**src/rtl/approx_mult_sweep_ctrl.sv**
```systemverilog
// Error-characterisation sequencer for an external approximate multiplier: sweeps every
// operand pair, compares each returned product with the exact one and accumulates error stats.
module approx_mult_sweep_ctrl #(
    parameter int WIDTH   = 4,
    parameter int MUL_LAT = 1
) (
    input  logic                 clk,
    input  logic                 rst,
    input  logic                 start,
    input  logic                 abort,
    output logic [WIDTH-1:0]     mul_a,
    output logic [WIDTH-1:0]     mul_b,
    input  logic [2*WIDTH-1:0]   mul_result,
    output logic                 busy,
    output logic                 done,
    output logic [4*WIDTH-1:0]   err_sum,
    output logic [2*WIDTH:0]     mismatch_cnt,
    output logic [2*WIDTH-1:0]   max_err,
    output logic [WIDTH-1:0]     max_a,
    output logic [WIDTH-1:0]     max_b
);

    localparam int PW = 2 * WIDTH;
    localparam int WW = (MUL_LAT > 1) ? $clog2(MUL_LAT) : 1;

    typedef enum logic [1:0] {IDLE, RUN, DONE} state_t;

    state_t          state;
    logic [PW-1:0]   cnt;
    logic [WW-1:0]   wait_cnt;
    logic [PW-1:0]   exact;
    logic [PW-1:0]   diff;
    logic            sample;

    function automatic logic [PW-1:0] abs_diff(input logic [PW-1:0] x, input logic [PW-1:0] y);
        return (x >= y) ? (x - y) : (y - x);
    endfunction

    function automatic logic [4*WIDTH-1:0] widen_sum(input logic [PW-1:0] d);
        return {{(4*WIDTH-PW){1'b0}}, d};
    endfunction

    // The pair counter doubles as the registered operand outputs.
    assign mul_a = cnt[PW-1:WIDTH];
    assign mul_b = cnt[WIDTH-1:0];

    always_comb begin
        exact  = PW'(mul_a) * PW'(mul_b);
        diff   = abs_diff(mul_result, exact);
        sample = (wait_cnt == WW'(MUL_LAT - 1));
    end

    always_ff @(posedge clk) begin
        if (rst) begin
            state        <= IDLE;
            cnt          <= '0;
            wait_cnt     <= '0;
            busy         <= 1'b0;
            done         <= 1'b0;
            err_sum      <= '0;
            mismatch_cnt <= '0;
            max_err      <= '0;
            max_a        <= '0;
            max_b        <= '0;
        end else begin
            case (state)
                IDLE, DONE: begin
                    if (start) begin
                        state        <= RUN;
                        cnt          <= '0;
                        wait_cnt     <= '0;
                        busy         <= 1'b1;
                        done         <= 1'b0;
                        err_sum      <= '0;
                        mismatch_cnt <= '0;
                        max_err      <= '0;
                        max_a        <= '0;
                        max_b        <= '0;
                    end
                end
                RUN: begin
                    if (abort) begin
                        // The pair in flight is dropped; partial results stay visible.
                        state    <= IDLE;
                        wait_cnt <= '0;
                        busy     <= 1'b0;
                        done     <= 1'b0;
                    end else if (sample) begin
                        wait_cnt     <= '0;
                        err_sum      <= err_sum + widen_sum(diff);
                        mismatch_cnt <= mismatch_cnt + (PW+1)'(diff != '0);
                        if (diff > max_err) begin
                            max_err <= diff;
                            max_a   <= mul_a;
                            max_b   <= mul_b;
                        end
                        if (cnt == '1) begin
                            state <= DONE;
                            busy  <= 1'b0;
                            done  <= 1'b1;
                        end else begin
                            cnt <= cnt + 1'b1;
                        end
                    end else begin
                        wait_cnt <= wait_cnt + 1'b1;
                    end
                end
                default: state <= IDLE;
            endcase
        end
    end

endmodule
```
**config.mk**
```make
export PLATFORM = ihp-sg13g2
export DESIGN_NAME = approx_mult_sweep_ctrl
export DESIGN_NICKNAME = d
export VERILOG_FILES = /design/src/rtl/approx_mult_sweep_ctrl.sv
export SDC_FILE = /design/constraint.sdc
export NUM_CORES = 1
export LEC_CHECK = 0
export BUFFER_PORTS_ARGS = -buffer_cell sg13g2_buf_2
export CORE_MARGIN = 24
export CORE_UTILIZATION = 50
export CTS_BUF_LIST = sg13g2_buf_8
export CTS_CLUSTER_DIAMETER = 200
export DETAILED_ROUTE_END_ITERATION = 6
export PLACE_DENSITY = 0.75
export SYNTH_ARGS = -nofsm -noshare
export SYNTH_HDL_FRONTEND = slang
export SYNTH_SLANG_ARGS = --single-unit
```
**constraint.sdc**
```tcl
create_clock -name clk -period 6.1 [get_ports clk]
set_input_delay 1.22 -clock clk [delete_from_list [all_inputs] [get_ports clk]]
set_output_delay 1.22 -clock clk [all_outputs]
set_load 0.02 [all_outputs]
```
**ihp-sg13g2_excerpts/config.mk**
```make
# Some lines of ihp-sg13g2/config.mk
# A value set with ?= is a default, which the design's own settings replace.
export DONT_USE_CELLS += \
sg13g2_lgcp_1 \
sg13g2_sighold \
sg13g2_slgcp_1 \
sg13g2_dfrbp_2
export CORE_MARGIN ?= 17.5
export PLACE_DENSITY ?= 0.65
export MIN_ROUTING_LAYER    ?= Metal2
export MAX_ROUTING_LAYER    ?= Metal5
```
**ihp-sg13g2_excerpts/tech.lef**
```lef
# Some lines of ihp-sg13g2/lef/sg13g2_tech.lef
LAYER Metal1
  TYPE ROUTING ;
  DIRECTION HORIZONTAL ;
  PITCH 0.42 ;
  WIDTH 0.16 ;
END Metal1
LAYER Metal2
  TYPE ROUTING ;
  DIRECTION VERTICAL ;
  PITCH 0.48 ;
  WIDTH 0.20 ;
END Metal2
LAYER Metal3
  TYPE ROUTING ;
  DIRECTION HORIZONTAL ;
  PITCH 0.42 ;
  WIDTH 0.20 ;
END Metal3
LAYER Metal4
  TYPE ROUTING ;
  DIRECTION VERTICAL ;
  PITCH 0.48 ;
  WIDTH 0.20 ;
END Metal4
LAYER Metal5
  TYPE ROUTING ;
  DIRECTION HORIZONTAL ;
  PITCH 0.42 ;
  WIDTH 0.20 ;
END Metal5
# Some lines of ihp-sg13g2/lef/sg13g2_stdcell.lef
SITE CoreSite
  CLASS CORE ;
  SIZE 0.48 BY 3.78 ;
END CoreSite
```
**ihp-sg13g2_excerpts/setRC.tcl**
```tcl
# Some lines of ihp-sg13g2/setRC.tcl
# kohm/um and pF/um, for estimates until the routed wires are extracted.
set_layer_rc -layer Metal2 -resistance 2.53519E-03 -capacitance 1.69121E-04
set_layer_rc -layer Metal3 -resistance 1.54329E-03 -capacitance 1.82832E-04
set_layer_rc -layer Metal4 -resistance 6.31424E-04 -capacitance 1.66454E-04
set_layer_rc -layer Metal5 -resistance 6.84051E-04 -capacitance 8.57431E-05
set_wire_rc -signal -resistance 2.07259E-03 -capacitance 1.73072E-04
set_wire_rc -clock -resistance 2.48603E-03 -capacitance 1.44812E-04
```
**ihp-sg13g2_excerpts/cells.lib**
```liberty
/* Excerpt of the cell library that the flow read, with its values unchanged. Cells: for some kinds
   of gate, the type with the most instances after synthesis (run 1). It also covers part of the
   worst setup path after synthesis (run 1). Some of that path's arcs have their delay table, with
   only the index points near the path's slews and loads. Of an arc's conditions, only those that
   set its delay on the path are kept. Everything else is left out. */
/* ihp-sg13g2/lib/sg13g2_stdcell_typ_1p20V_25C.lib */
library (sg13g2_stdcell_typ_1p20V_25C) {
  delay_model : table_lookup;
  capacitive_load_unit (1,pf);
  leakage_power_unit : "1pW";
  time_unit : "1ns";
  voltage_unit : "1V";
  nom_temperature : 25;
  nom_voltage : 1.2;
  operating_conditions (sg13g2_stdcell_typ_1p20V_25C) {
    process : 1;
    temperature : 25;
    voltage : 1.2;
  }
  lu_table_template (TIMING_DELAY_7x7ds1) {
    variable_1 : input_net_transition;
    variable_2 : total_output_net_capacitance;
  }
  cell (sg13g2_a21oi_1) {
    area : 9.072;
    cell_leakage_power : 114.477;
    pin (Y) {
      direction : "output";
      function : "!((A1*A2)+B1)";
      max_capacitance : 0.3;
      timing () {
        related_pin : "B1";
        timing_sense : negative_unate;
        timing_type : combinational;
        when : "(A1 * !A2)";
        cell_fall (TIMING_DELAY_7x7ds1) {
          index_1 ("0.0186, 0.0966");
          index_2 ("0.001, 0.0234");
          values ( \
            "0.0222611, 0.0743531", \
            "0.0440485, 0.120523" \
          );
        }
      }
    }
    pin (A1) {
      direction : "input";
      capacitance : 0.00301392;
    }
    pin (A2) {
      direction : "input";
      capacitance : 0.00304949;
    }
    pin (B1) {
      direction : "input";
      capacitance : 0.00287829;
    }
  }
  cell (sg13g2_buf_4) {
    area : 14.5152;
    pin (X) {
      direction : "output";
      function : "A";
      max_capacitance : 1.2;
      timing () {
        related_pin : "A";
        timing_sense : positive_unate;
        timing_type : combinational;
        cell_rise (TIMING_DELAY_7x7ds1) {
          index_1 ("0.0186, 0.0966");
          index_2 ("0.001, 0.0936");
          values ( \
            "0.0708627, 0.146472", \
            "0.112562, 0.189354" \
          );
        }
      }
    }
    pin (A) {
      direction : "input";
      capacitance : 0.00370215;
    }
  }
  cell (sg13g2_dfrbpq_1) {
    area : 48.9888;
    cell_leakage_power : 510.516;
    pin (Q) {
      direction : "output";
      function : "IQ";
      max_capacitance : 0.3;
    }
    pin (CLK) {
      direction : "input";
      capacitance : 0.00276968;
    }
    pin (D) {
      direction : "input";
      capacitance : 0.00141962;
    }
    pin (RESET_B) {
      direction : "input";
      capacitance : 0.00508666;
    }
    ff (IQ,IQN) {
      clear : "RESET_B'";
      clocked_on : "CLK";
      next_state : "D";
    }
  }
  cell (sg13g2_mux2_1) {
    area : 18.144;
    pin (X) {
      direction : "output";
      function : "(!S*A0)+(S*A1)";
      max_capacitance : 0.3;
      timing () {
        related_pin : "S";
        timing_sense : negative_unate;
        timing_type : combinational;
        when : "(A0 * !A1)";
        cell_fall (TIMING_DELAY_7x7ds1) {
          index_1 ("0.0966, 0.174, 0.3294");
          index_2 ("0.001, 0.0234, 0.039");
          values ( \
            "0.171992, 0.237997, 0.274246", \
            "0.193266, 0.259153, 0.295551", \
            "0.223782, 0.289763, 0.326061" \
          );
        }
      }
    }
    pin (A0) {
      direction : "input";
      capacitance : 0.00278055;
    }
    pin (A1) {
      direction : "input";
      capacitance : 0.00288461;
    }
    pin (S) {
      direction : "input";
      capacitance : 0.00505031;
    }
  }
  cell (sg13g2_nand2_1) {
    area : 7.2576;
    cell_leakage_power : 81.2456;
    pin (Y) {
      direction : "output";
      function : "!(A*B)";
      max_capacitance : 0.3;
    }
    pin (A) {
      direction : "input";
      capacitance : 0.00288593;
    }
    pin (B) {
      direction : "input";
      capacitance : 0.00297812;
    }
  }
  cell (sg13g2_nand3_1) {
    area : 9.072;
    pin (Y) {
      direction : "output";
      function : "!(A*B*C)";
      max_capacitance : 0.3;
      timing () {
        related_pin : "C";
        timing_sense : negative_unate;
        timing_type : combinational;
        cell_rise (TIMING_DELAY_7x7ds1) {
          index_1 ("0.0186, 0.0966");
          index_2 ("0.001, 0.0234");
          values ( \
            "0.0313866, 0.0958941", \
            "0.0617536, 0.139592" \
          );
        }
      }
    }
    pin (A) {
      direction : "input";
      capacitance : 0.00287977;
    }
    pin (B) {
      direction : "input";
      capacitance : 0.00300949;
    }
    pin (C) {
      direction : "input";
      capacitance : 0.00297917;
    }
  }
  cell (sg13g2_nor2_1) {
    area : 7.2576;
    cell_leakage_power : 82.9235;
    pin (Y) {
      direction : "output";
      function : "!(A+B)";
      max_capacitance : 0.3;
    }
    pin (A) {
      direction : "input";
      capacitance : 0.00304068;
    }
    pin (B) {
      direction : "input";
      capacitance : 0.00291906;
    }
  }
  cell (sg13g2_o21ai_1) {
    area : 9.072;
    cell_leakage_power : 126.64;
    pin (Y) {
      direction : "output";
      function : "!((A1+A2)*B1)";
      max_capacitance : 0.3;
    }
    pin (A1) {
      direction : "input";
      capacitance : 0.00337155;
    }
    pin (A2) {
      direction : "input";
      capacitance : 0.0033406;
    }
    pin (B1) {
      direction : "input";
      capacitance : 0.00320963;
    }
  }
}
```
# [Word-level counts from Yosys, hierarchy flattened]
# Cells that the tools add are included.
[op_classes] reduce_logical=10 eq_ne=10 n_mul=1 n_mux=45 order_cmp=2 add_sub_neg=6
[ops] cell="two-way mux 8 bit" count=8
[ops] cell="two-way mux 16 bit" count=3
[ops] cell="case mux 16 bit (2 select lines)" count=1
[ops] cell="case mux 8 bit (2 select lines)" count=2
[ops] cell="two-way mux 4 bit" count=7
[ops] cell="two-way mux 9 bit" count=3
[ops] cell="case mux 9 bit (2 select lines)" count=1
[ops] cell="adder 16 x 8 -> 16 bit" count=1
[ops] cell="case mux 4 bit (2 select lines)" count=2
[ops] cell="subtractor 8 bit" count=2
[ops] cell="two-way mux 1 bit" count=10
[ops] cell="inequality test 2 bit (second input constant)" count=5
[ops] cell="AND reduction 5 bit" count=2
[ops] cell="adder 9 x 1 -> 9 bit" count=1
[ops] cell="adder 8 x 1 -> 8 bit (second input constant)" count=1
[ops] cell="equality test 8 bit (second input constant)" count=1
[ops] cell=">= comparator 8 bit" count=1
[ops] cell="> comparator 8 bit" count=1
[ops] cell="multiplier 4 x 4 -> 8 bit" count=1
[ops] cell="two-way mux 2 bit" count=4
[ops] cell="AND reduction 4 bit" count=2
[ops] cell="nonzero test 8 bit" count=1
[ops] cell="inequality test 3 bit (second input constant)" count=2
[ops] cell="case mux 1 bit (2 select lines)" count=3
[ops] cell="9 further kinds" count=9
[totals] regBits=54 word_cells=84

# [Longest topological paths before layout]
# Gate-level depths: netlist (run 1).
[logic_depth] ltp_word=8 mapped_depth=26 depth_no_buf=18

# [Worst setup path before layout (run 1)]
# OpenSTA, ideal clock, no wires.
[synth_timing] path_type="input to register" start="in mul_result[5]" end="reg err_sum[11]" path_slack_ps=2184 setup_ps=129 t_arrival_ps=3786 required_time_ps=5971 cell_stages=22 path_cell_list="buf_1 > nand3_1 > a21oi_1 > a21o_1 > a221oi_1 > mux2_1 > o21ai_1 > a22oi_1 > o21ai_1 > buf_4 > and2_2 > buf_8 > mux4_1 > nor3_1 > o21ai_1 > and4_1 > buf_4 > a221oi_1 > o21ai_1 > a21oi_2 > nand4_1 > o21ai_1"
[synth_via] elab_chain_cells=6 word_cells_on_any_way=8
[synth_lines] element="from (decl)" line="13" rtl="input logic [2*WIDTH-1:0] mul_result,"
[synth_lines] element="subtractor 8 bit or >= comparator 8 bit (tied branches)" line="36" rtl="return (x >= y) ? (x - y) : (y - x);"
[synth_lines] element="two-way mux 8 bit (*)" line="36"
[synth_lines] element="adder 16 x 8 -> 16 bit (*)" line="90" rtl="err_sum <= err_sum + widen_sum(diff);"
[synth_lines] element="two-way mux 16 bit (*)" line="88" rtl="end else if (sample) begin"
[synth_lines] element="two-way mux 16 bit (*)" line="82" rtl="if (abort) begin"
[synth_lines] element="case mux 16 bit (2 select lines) (*)" line="66" rtl="case (state)"
[synth_lines] element="to (signal assigned)" line="90"
[synth_lines] element="to (decl)" line="16" rtl="output logic [4*WIDTH-1:0] err_sum,"
# Mark *: on every way between the ends. The rest lies on a longest branch, timed or not. The select of a mux whose other input is x is not followed.
# A chain may end at the register's enable or synchronous reset.

# [Final worst setup path (run 1)]
[layout_timing] start="reg cnt[1]" end="reg err_sum[11]"
[layout_via] elab_chain_cells=7 word_cells_on_any_way=9
[layout_lines] element="from (decl)" line="29" rtl="logic [PW-1:0] cnt;"
[layout_lines] element="from (signal assigned)" line="102" rtl="cnt <= cnt + 1'b1;"
[layout_lines] element="multiplier 4 x 4 -> 8 bit (*)" line="48" rtl="exact = PW'(mul_a) * PW'(mul_b);"
[layout_lines] element="subtractor 8 bit or >= comparator 8 bit (tied branches)" line="36"
[layout_lines] element="two-way mux 8 bit (*)" line="36"
[layout_lines] element="adder 16 x 8 -> 16 bit (*)" line="90"
[layout_lines] element="two-way mux 16 bit (*)" line="88"
[layout_lines] element="two-way mux 16 bit (*)" line="82"
[layout_lines] element="case mux 16 bit (2 select lines) (*)" line="66"
# Marked as above.

# [Use of the excerpt's cells after synthesis (run 1)]
[synth_cells_by_type] cell="o21ai_1" count=85 total_area_um2=771.1
[synth_cells_by_type] cell="nor2_1" count=76 total_area_um2=551.6
[synth_cells_by_type] cell="nand2_1" count=69 total_area_um2=500.8
[synth_cells_by_type] cell="a21oi_1" count=61 total_area_um2=553.4
[synth_cells_by_type] cell="dfrbpq_1" count=53 total_area_um2=2596.4
[synth_cells_by_type] cell="nand3_1" count=22 total_area_um2=199.6
[synth_cells_by_type] cell="mux2_1" count=8 total_area_um2=145.2
[synth_cells_by_type] cell="buf_4" count=5 total_area_um2=72.6
[synth_cells_by_type] cell="other types (29)" count=338 total_area_um2=3813.1
[synth_cells_by_type] cell="total" count=717 total_area_um2=9203.7

# [Slew, load and delay along the worst setup path after synthesis (run 1)]
# OpenSTA, ideal clock, no wires.
[synth_path_start] path_type="input to register" input_arrival_ns=1.2200
[synth_path_arcs] cell="buf_1" pins="A -> X" edges="fall -> fall" in_slew_ns=0.0000 fanout=7 load_cap_pF=0.0207 arc_delay_ns=0.0932 out_arrival_ns=1.3132
[synth_path_arcs] cell="nand3_1" pins="C -> Y" edges="fall -> rise" in_slew_ns=0.0719 fanout=1 load_cap_pF=0.0030 arc_delay_ns=0.0585 out_arrival_ns=1.3717
[synth_path_arcs] cell="a21oi_1" pins="B1 -> Y" edges="rise -> fall" in_slew_ns=0.0423 fanout=1 load_cap_pF=0.0026 arc_delay_ns=0.0330 out_arrival_ns=1.4048
[synth_path_arcs] cell="a21o_1" pins="B1 -> X" edges="fall -> fall" in_slew_ns=0.0389 fanout=1 load_cap_pF=0.0028 arc_delay_ns=0.1037 out_arrival_ns=1.5085
[synth_path_arcs] cell="a221oi_1" pins="C1 -> Y" edges="fall -> rise" in_slew_ns=0.0278 fanout=4 load_cap_pF=0.0158 arc_delay_ns=0.1745 out_arrival_ns=1.6830
[synth_path_arcs] cell="mux2_1" pins="S -> X" edges="rise -> fall" in_slew_ns=0.2638 fanout=1 load_cap_pF=0.0032 arc_delay_ns=0.2172 out_arrival_ns=1.9003
[synth_path_arcs] cell="o21ai_1" pins="A2 -> Y" edges="fall -> rise" in_slew_ns=0.0364 fanout=3 load_cap_pF=0.0093 arc_delay_ns=0.1245 out_arrival_ns=2.0248
[synth_path_arcs] cell="a22oi_1" pins="A2 -> Y" edges="rise -> fall" in_slew_ns=0.1295 fanout=2 load_cap_pF=0.0060 arc_delay_ns=0.1112 out_arrival_ns=2.1360
[synth_path_arcs] cell="o21ai_1" pins="A2 -> Y" edges="fall -> rise" in_slew_ns=0.0875 fanout=1 load_cap_pF=0.0039 arc_delay_ns=0.1053 out_arrival_ns=2.2413
[synth_path_arcs] cell="buf_4" pins="A -> X" edges="rise -> rise" in_slew_ns=0.0840 fanout=8 load_cap_pF=0.0292 arc_delay_ns=0.1291 out_arrival_ns=2.3705
[synth_path_arcs] cell="and2_2" pins="B -> X" edges="rise -> rise" in_slew_ns=0.0481 fanout=1 load_cap_pF=0.0087 arc_delay_ns=0.1122 out_arrival_ns=2.4827
[synth_path_arcs] cell="buf_8" pins="A -> X" edges="rise -> rise" in_slew_ns=0.0378 fanout=7 load_cap_pF=0.0456 arc_delay_ns=0.0827 out_arrival_ns=2.5654
[synth_path_arcs] cell="mux4_1" pins="S0 -> X" edges="rise -> fall" in_slew_ns=0.0367 fanout=3 load_cap_pF=0.0089 arc_delay_ns=0.2324 out_arrival_ns=2.7978
[synth_path_arcs] cell="nor3_1" pins="B -> Y" edges="fall -> rise" in_slew_ns=0.0582 fanout=1 load_cap_pF=0.0033 arc_delay_ns=0.1047 out_arrival_ns=2.9025
[synth_path_arcs] cell="o21ai_1" pins="B1 -> Y" edges="rise -> fall" in_slew_ns=0.0863 fanout=1 load_cap_pF=0.0024 arc_delay_ns=0.0558 out_arrival_ns=2.9583
[synth_path_arcs] cell="and4_1" pins="C -> X" edges="fall -> fall" in_slew_ns=0.0585 fanout=1 load_cap_pF=0.0036 arc_delay_ns=0.0995 out_arrival_ns=3.0578
[synth_path_arcs] cell="buf_4" pins="A -> X" edges="fall -> fall" in_slew_ns=0.0263 fanout=4 load_cap_pF=0.0138 arc_delay_ns=0.0750 out_arrival_ns=3.1328
[synth_path_arcs] cell="a221oi_1" pins="C1 -> Y" edges="fall -> rise" in_slew_ns=0.0260 fanout=4 load_cap_pF=0.0130 arc_delay_ns=0.1529 out_arrival_ns=3.2857
[synth_path_arcs] cell="o21ai_1" pins="A1 -> Y" edges="rise -> fall" in_slew_ns=0.2294 fanout=3 load_cap_pF=0.0115 arc_delay_ns=0.1564 out_arrival_ns=3.4421
[synth_path_arcs] cell="a21oi_2" pins="A2 -> Y" edges="fall -> rise" in_slew_ns=0.1085 fanout=6 load_cap_pF=0.0176 arc_delay_ns=0.1326 out_arrival_ns=3.5747
[synth_path_arcs] cell="nand4_1" pins="C -> Y" edges="rise -> fall" in_slew_ns=0.1039 fanout=1 load_cap_pF=0.0032 arc_delay_ns=0.1241 out_arrival_ns=3.6989
[synth_path_arcs] cell="o21ai_1" pins="A2 -> Y" edges="fall -> rise" in_slew_ns=0.0878 fanout=1 load_cap_pF=0.0014 arc_delay_ns=0.0876 out_arrival_ns=3.7864
[synth_path_end] t_arrival_ns=3.7864 required_time_ns=5.9708 path_slack_ns=2.1843

==> flow_summary_export.csv, run 1 <==
group,metric,value,unit
power_and_ir_drop,p_total,768.4,uW
sta,hold_viol_final,0,
placement,dpl.hpwl,16.84,mm
cells_and_area,fillCellCount,1054,
cells_and_area,area_delta_synth_final,8.811,%
worst_setup_path,cp_slowest_cell,"xor2_1",
grt,grt_antenna_before_repair,0,
placement,port_buffers,62,
route,wire_per_inst,24.75,um
cells_and_area,finalInstanceArea,10020,um2
grt,grt_pass1_wl,32.39,mm
sta,totalNegativeSetupSlack,0,ns
route,final_antenna_net_count,0,
route,dr_wl_metal3,9.287,mm
synthesis,syn_inst,717,
sta,clock_skew,0.005099,ns
die,die_h,183.7,um
route,viasPerCell,6.454,
die,initial_utilization,51.40,%
power_and_ir_drop,ir_drop,1.995,mV
worst_setup_path,cp_top_family,"compound AO/OA/AOI/OAI gates",
route,routed_wirelength,20.54,mm
die,die_area,33740,um2
sta,slew_viol_final,0,
clock_network,clock-sinks,53,
clock_network,cts.repair.resized,0,
sta,max_slew.worst_pin.slew,0.4337,ns
clock_network,cts_setup_buffers,0,
sta,relSlewSlack,82.70,%
worst_setup_path,max_stage_delay,0.39,ns
die,rows,35,
grt,gr-total-overflow,0,
worst_setup_path,arrival,4.56,ns
grt,first_global_vias,5106,
worst_setup_path,crit_path_end_kind,"flip-flop",
synthesis,synth_top_area_share,28.21,%
clock_network,root_buffer,"buf_8",
worst_setup_path,start_kind,"flip-flop",
route,first_pass_iters,4,
synthesis,synth_area_leaders,"dfrbpq_1, o21ai_1, a21oi_1",
route,wl_metal2,10.33,mm
route,drc,0,
sta,fmax,221.4,MHz
die,die_w,183.7,um
clock_network,cts_tree,"built",
clock_network,cts_buffer_depth,2,
synthesis,ys_seq_area_share,28.21,%
worst_setup_path,path_common_cell,"o21ai_1",
clock_network,cts_htree_levels,3,
synthesis,postSynthAreaPerCell,12.84,um2
sta,finalSetupViolations,0,
route,drtIter0Drc,376,
clock_network,clock_latency,0.18,ns
die,num_tap_cells,0,
synthesis,yosysTopAreaCell,"dfrbpq_1",
sta,period_needed,4.516,ns
sta,fin_crit_sh,74.03,%
sta,hold_ws,0.2935,ns
synthesis,synth.distinct_cells,37,
power_and_ir_drop,powerDensity,76.73,nW/um2
synthesis,synthesis.area,9204,um2
sta,rsz0062_at_grt,"no",
route,wl_metal4,924,um
worst_setup_path,path_cells,"buf_1, buf_1, buf_1, nand2_2, xor2_1, xor2_1, xnor2_1, nor3_1, o21ai_1, a22oi_1, o21ai_1, buf_1, a21o_1, nand4_1, nor3_1, o21ai_1, and4_1, a221oi_1, o21ai_1, a21oi_2, nand4_1, o21ai_1",
clock_network,cts_buffers,9,
power_and_ir_drop,leakage,0.5281,uW
grt,grt.total_usage,8.114,%
clock_network,path_clk_slew,0.03,ns
worst_setup_path,path_buf_inv,4,
placement,gp_congestion,0.4993,
cells_and_area,antenna-diode-count,0,
worst_setup_path,cp.required,6.14,ns
status,status,"complete, no violations",
cells_and_area,layout-drive-gt1-share,9.880,%
die,coreArea,17910,um2
cells_and_area,fin_nets,841,
worst_hold_path,min_path_type,"flip-flop to flip-flop",
placement,placed_area,9787,um2
synthesis,yosysWarnings,1,
worst_setup_path,cp_max_fo,8,
route,num_vias,5357,
clock_network,hold_buffers,0,
job,drv_cap,0,
worst_setup_path,crit_type,"flip-flop to flip-flop",
sta,drv_fanout,0,
grt,grt_max_degree,9,
synthesis,ys_ff_latch,53,
die,io_pins,63,
==> final timing paths <==
check,startpoint,endpoint,slack [ns],cells after the start
setup reg to reg,cnt[1],err_sum[11],1.58,22
hold reg to reg,max_a[0],max_a[0],0.29,2
setup / recovery,cnt[1],err_sum[11],1.58,22
hold / removal,max_a[0],max_a[0],0.29,2
==> area by class of cell <==
| type | count | area (um2) | area share (%) |
|---|---|---|---|
| Clock buffer | 9 | 212.3 | 2.120 |
| Timing Repair Buffer | 108 | 896.3 | 8.949 |
| Multi-Input combinational cell | 569 | 5719 | 57.10 |
| Sequential cell | 53 | 2596 | 25.92 |
| Clock inverter | 3 | 16.33 | 0.1630 |
| Tie cell | 53 | 384.7 | 3.841 |
| Inverter | 35 | 190.5 | 1.902 |
==> tightest hold or removal path: cells and delay by family, from the launching register on <==
family           cells  cell delay (ns)
flip-flops           1             0.18
AO/OA/AOI/OAI        1             0.04
AND/OR/NAND/NOR      1             0.04
==> registers in the layout (all words and copies together), names as in the netlist <==
name	count
max_a	4
err_sum	16
done	1
max_b	4
cnt	8
state	2
max_err	8
mismatch_cnt	9
busy	1
==> synthesized netlist by cell type <==
library cell / instances
buf_16: 1
or4_1: 2
mux2_1: 8
a21o_1: 25
nor3_1: 21
nor4_1: 5
nor2_1: 76
nand2b_1: 16
nand4_1: 16
and2_1: 26
nor3_2: 3
and4_1: 7
nand3b_1: 8
nor4_2: 3
inv_1: 35
and2_2: 2
and3_1: 13
tiehi: 1
mux4_1: 3
or3_1: 1
nand2_2: 2
xor2_1: 11
o21ai_1: 85
nand3_1: 22
nand2_1: 69
a221oi_1: 17
buf_4: 5
buf_8: 10
a21oi_1: 61
xnor2_1: 26
nor2b_1: 7
a21oi_2: 1
buf_2: 14
or2_1: 13
dfrbpq_1: 53
buf_1: 29
a22oi_1: 20
==> report_power, final <==
group / switching [uW] / internal [uW]
Combinational: 58.4 / 30.8
Clock: 88.1 / 110
Sequential: 3.85 / 477
Total: 150 / 618
==> routing by layer <==
metal   part of all wire, %  track usage, %  vias up
Metal4                  4.5          0.1200        0
Metal3                   45           13.16      194
Metal5                    0               0        -
Metal1                    -               -     2715
Metal2                   50           19.92     2448
==> stage by stage <==
step / std cells / setup WS (ns) / utilization (%)
floorplan: 769 / 2.184 / -
global placement: 818 / 1.624 / 54.65
detailed placement: 818 / 1.453 / 54.65
CTS: 830 / 1.628 / 55.93
global route: 830 / 1.077 / 55.93
finish: 830 / 1.584 / 55.93
==> cells in the final DEF, fill, tap and decap left out, types with 8 or more instances in the layout <==
cell type / count
nand3b_1: 8
a21o_1: 25
and3_1: 13
xor2_1: 11
a22oi_1: 20
nand3_1: 22
nand2_1: 69
buf_1: 46
nand2b_1: 16
buf_8: 9
dfrbpq_1: 53
buf_2: 62
nor3_1: 21
nor2_1: 76
or2_1: 13
o21ai_1: 85
a221oi_1: 17
xnor2_1: 26
tiehi: 53
mux2_1: 8
a21oi_1: 61
and2_1: 26
inv_1: 38
nand4_1: 16
==> logic make-up (layout without fill, tap and decap cells) <==
kind of cell | count (synthesis) | count (layout) | share of synthesized area, %
xor+xnor | 37 | 37 | 5.835
buf+inv | 94 | 155 | 9.581
mux | 11 | 11 | 2.819
simple gates | 312 | 312 | 30.44
flops | 53 | 53 | 28.21
other cells | 1 | 53 | 0.07886
compound gates | 209 | 209 | 23.04
Power figures use the tool's default switching activity.
==> run 2: changes to the inputs <==
==> constraint.sdc (replaced) <==
create_clock -name clk -period 4.2 [get_ports clk]
set_input_delay 0.84 -clock clk [delete_from_list [all_inputs] [get_ports clk]]
set_output_delay 0.84 -clock clk [all_outputs]
set_load 0.02 [all_outputs]
==> run 2 against run 1 <==
Non-clock buffer count grew 33; power increased by 45%; core utilization increased by 1.4 points; routed wire length increased by 3.8%; flip-flop and latch count unchanged; sequential share of layout area is 0.64 points lower; register-to-register slack got worse by 1.3 ns; critical path type unchanged; critical endpoint unchanged; largest cell class unchanged.
==> flow_summary_export.csv, run 2 (synthesized netlist as in run 1, its figures left out) <==
group,metric,value,unit
worst_hold_path,worstHoldPathCells,2,
die,die_w,183.7,um
worst_setup_path,path_buf_inv,6,
clock_network,hold_buffers,0,
cells_and_area,largest_register_ffs,16,
sta,hold_viol_final,0,
sta,period_needed,3.919,ns
route,drtIter0Drc,428,
die,rows,35,
grt,first_global_vias,5153,
power_and_ir_drop,powerDensity,108.8,nW/um2
sta,max_slew.worst_pin.slew,0.3763,ns
sta,setup_slack,0.2807,ns
placement,dpl.hpwl,17.24,mm
worst_setup_path,cp_max_fo,8,
sta,slew_viol_final,0,
sta,fmax,255.1,MHz
worst_setup_path,max_stage_delay,0.26,ns
sta,drv_fanout,0,
cells_and_area,final_cell_mix,"o21ai_1, nor2_1, buf_1",
grt,grt_max_degree,9,
placement,place_inst,826,
route,num_vias,5576,
route,first_pass_iters,5,
clock_network,root_buffer,"buf_8",
worst_setup_path,path_cells,"buf_1, buf_1, inv_1, nor2_1, o21ai_1, a21oi_1, o21ai_1, o21ai_1, a22oi_1, o21ai_1, buf_1, buf_1, a21o_1, nand4_1, buf_1, nand2b_1, and4_1, a221oi_1, o21ai_1, a21oi_2, nand4_1, o21ai_1",
worst_setup_path,path_common_cell,"o21ai_1",
grt,grt_antenna_before_repair,0,
cells_and_area,layout-drive-gt1-share,10.31,%
placement,gp_congestion,0.5022,
route,viasPerCell,6.461,
die,coreArea,17910,um2
grt,grt.total_usage,8.353,%
clock_network,clock-sinks,53,
route,routed_wirelength,21.31,mm
cells_and_area,final_common_cell,"o21ai_1",
placement,port_buffers,62,
cells_and_area,largest_register,"err_sum",
job,drv_cap,0,
worst_setup_path,cp_slowest_cell,"dfrbpq_1",
worst_setup_path,crit_type,"flip-flop to flip-flop",
sta,clock_skew,0.006303,ns
worst_setup_path,crit_path_end_kind,"flip-flop",
clock_network,cts_tree,"built",
clock_network,cts_htree_levels,3,
die,initial_utilization,51.40,%
worst_setup_path,cp_num_cells,22,
route,final_antenna_net_count,0,
cells_and_area,fin_nets,874,
clock_network,clock_latency,0.18,ns
die,die_h,183.7,um
die,num_tap_cells,0,
cells_and_area,biggestRegsByFlops,"err_sum x16, mismatch_cnt x9",
power_and_ir_drop,leakage,0.5128,uW
grt,grt_pass1_wl,33.30,mm
route,wire_per_inst,24.70,um
power_and_ir_drop,ir_drop,1.749,mV
die,die_area,33740,um2
cells_and_area,antenna-diode-count,0,
cells_and_area,stdcell_count,863,
worst_hold_path,min_path_type,"flip-flop to flip-flop",
sta,fin_crit_sh,93.32,%
worst_setup_path,arrival,3.97,ns
sta,finalSetupViolations,0,
clock_network,path_clk_slew,0.03,ns
worst_setup_path,start_kind,"flip-flop",
status,status,"complete, no violations",
sta,relSlewSlack,84.99,%
clock_network,cts_buffer_depth,2,
grt,gr-total-overflow,0,
cells_and_area,area_delta_synth_final,11.55,%
clock_network,cts_buffers,9,
sta,totalNegativeSetupSlack,0,ns
die,io_pins,63,
route,drc,0,
worst_setup_path,cp.required,4.25,ns
worst_setup_path,cp_top_family,"compound AO/OA/AOI/OAI gates",
worst_setup_path,worstRegToRegCells,22,
placement,dp_slack,0.08646,ns
## run 2: what timing repair did
action                     4_1_cts  5_1_grt
gates resized for setup          0        1
setup endpoints to repair        0       24
setup buffers                    0       25
## run 2: metrics by stage
step,util [%],power (uW),instance area (um2),hold WS [ns]
finish,57.34,1117,10270,0.2897
global route,57.34,1158,10270,0.2984
CTS,56.25,1117,10070,0.2908
detailed placement,54.97,833.1,9845,0.2816
global placement,54.97,828.8,9845,0.2718
floorplan,-,801.3,9582,0.2847
## run 2: worst paths after layout
path                 start          end  slack (ns)
setup / recovery    cnt[5]  err_sum[11]        0.28
hold / removal    max_b[0]     max_b[0]        0.29
setup reg to reg    cnt[5]  err_sum[11]        0.28
hold reg to reg   max_b[0]     max_b[0]        0.29
## run 2: cell type report
| cell class | count | area [um2] |
|---|---|---|
| Tie cell | 53 | 384.7 |
| Timing Repair Buffer | 141 | 1149 |
| Multi-Input combinational cell | 569 | 5719 |
| Clock buffer | 9 | 212.3 |
| Sequential cell | 53 | 2596 |
| Fill cell | 1064 | 7640 |
| Clock inverter | 3 | 16.33 |
| Inverter | 35 | 190.5 |
## run 2: worst min-delay path, delay by kind of cell (launching register included)
kind / cells / cell delay [ns]
flops: 1 / 0.18
compound gates: 1 / 0.04
simple gates: 1 / 0.04
## run 2: routing by layer
layer	vias to the layer above	track usage, %	part of all wire, %	routed length (um)
Metal3	285	13.11	43	9223
Metal4	6	0	6.2	1329
Metal5	-	0	0.094	20
Metal1	2776	-	-	-
Metal2	2509	21.20	50	10740
## run 2: report_power, final
part / switching [uW] / internal [uW]
clock: 126 / 160
sequential: 5.36 / 692
combinational: 85.8 / 47.0
total: 218 / 899
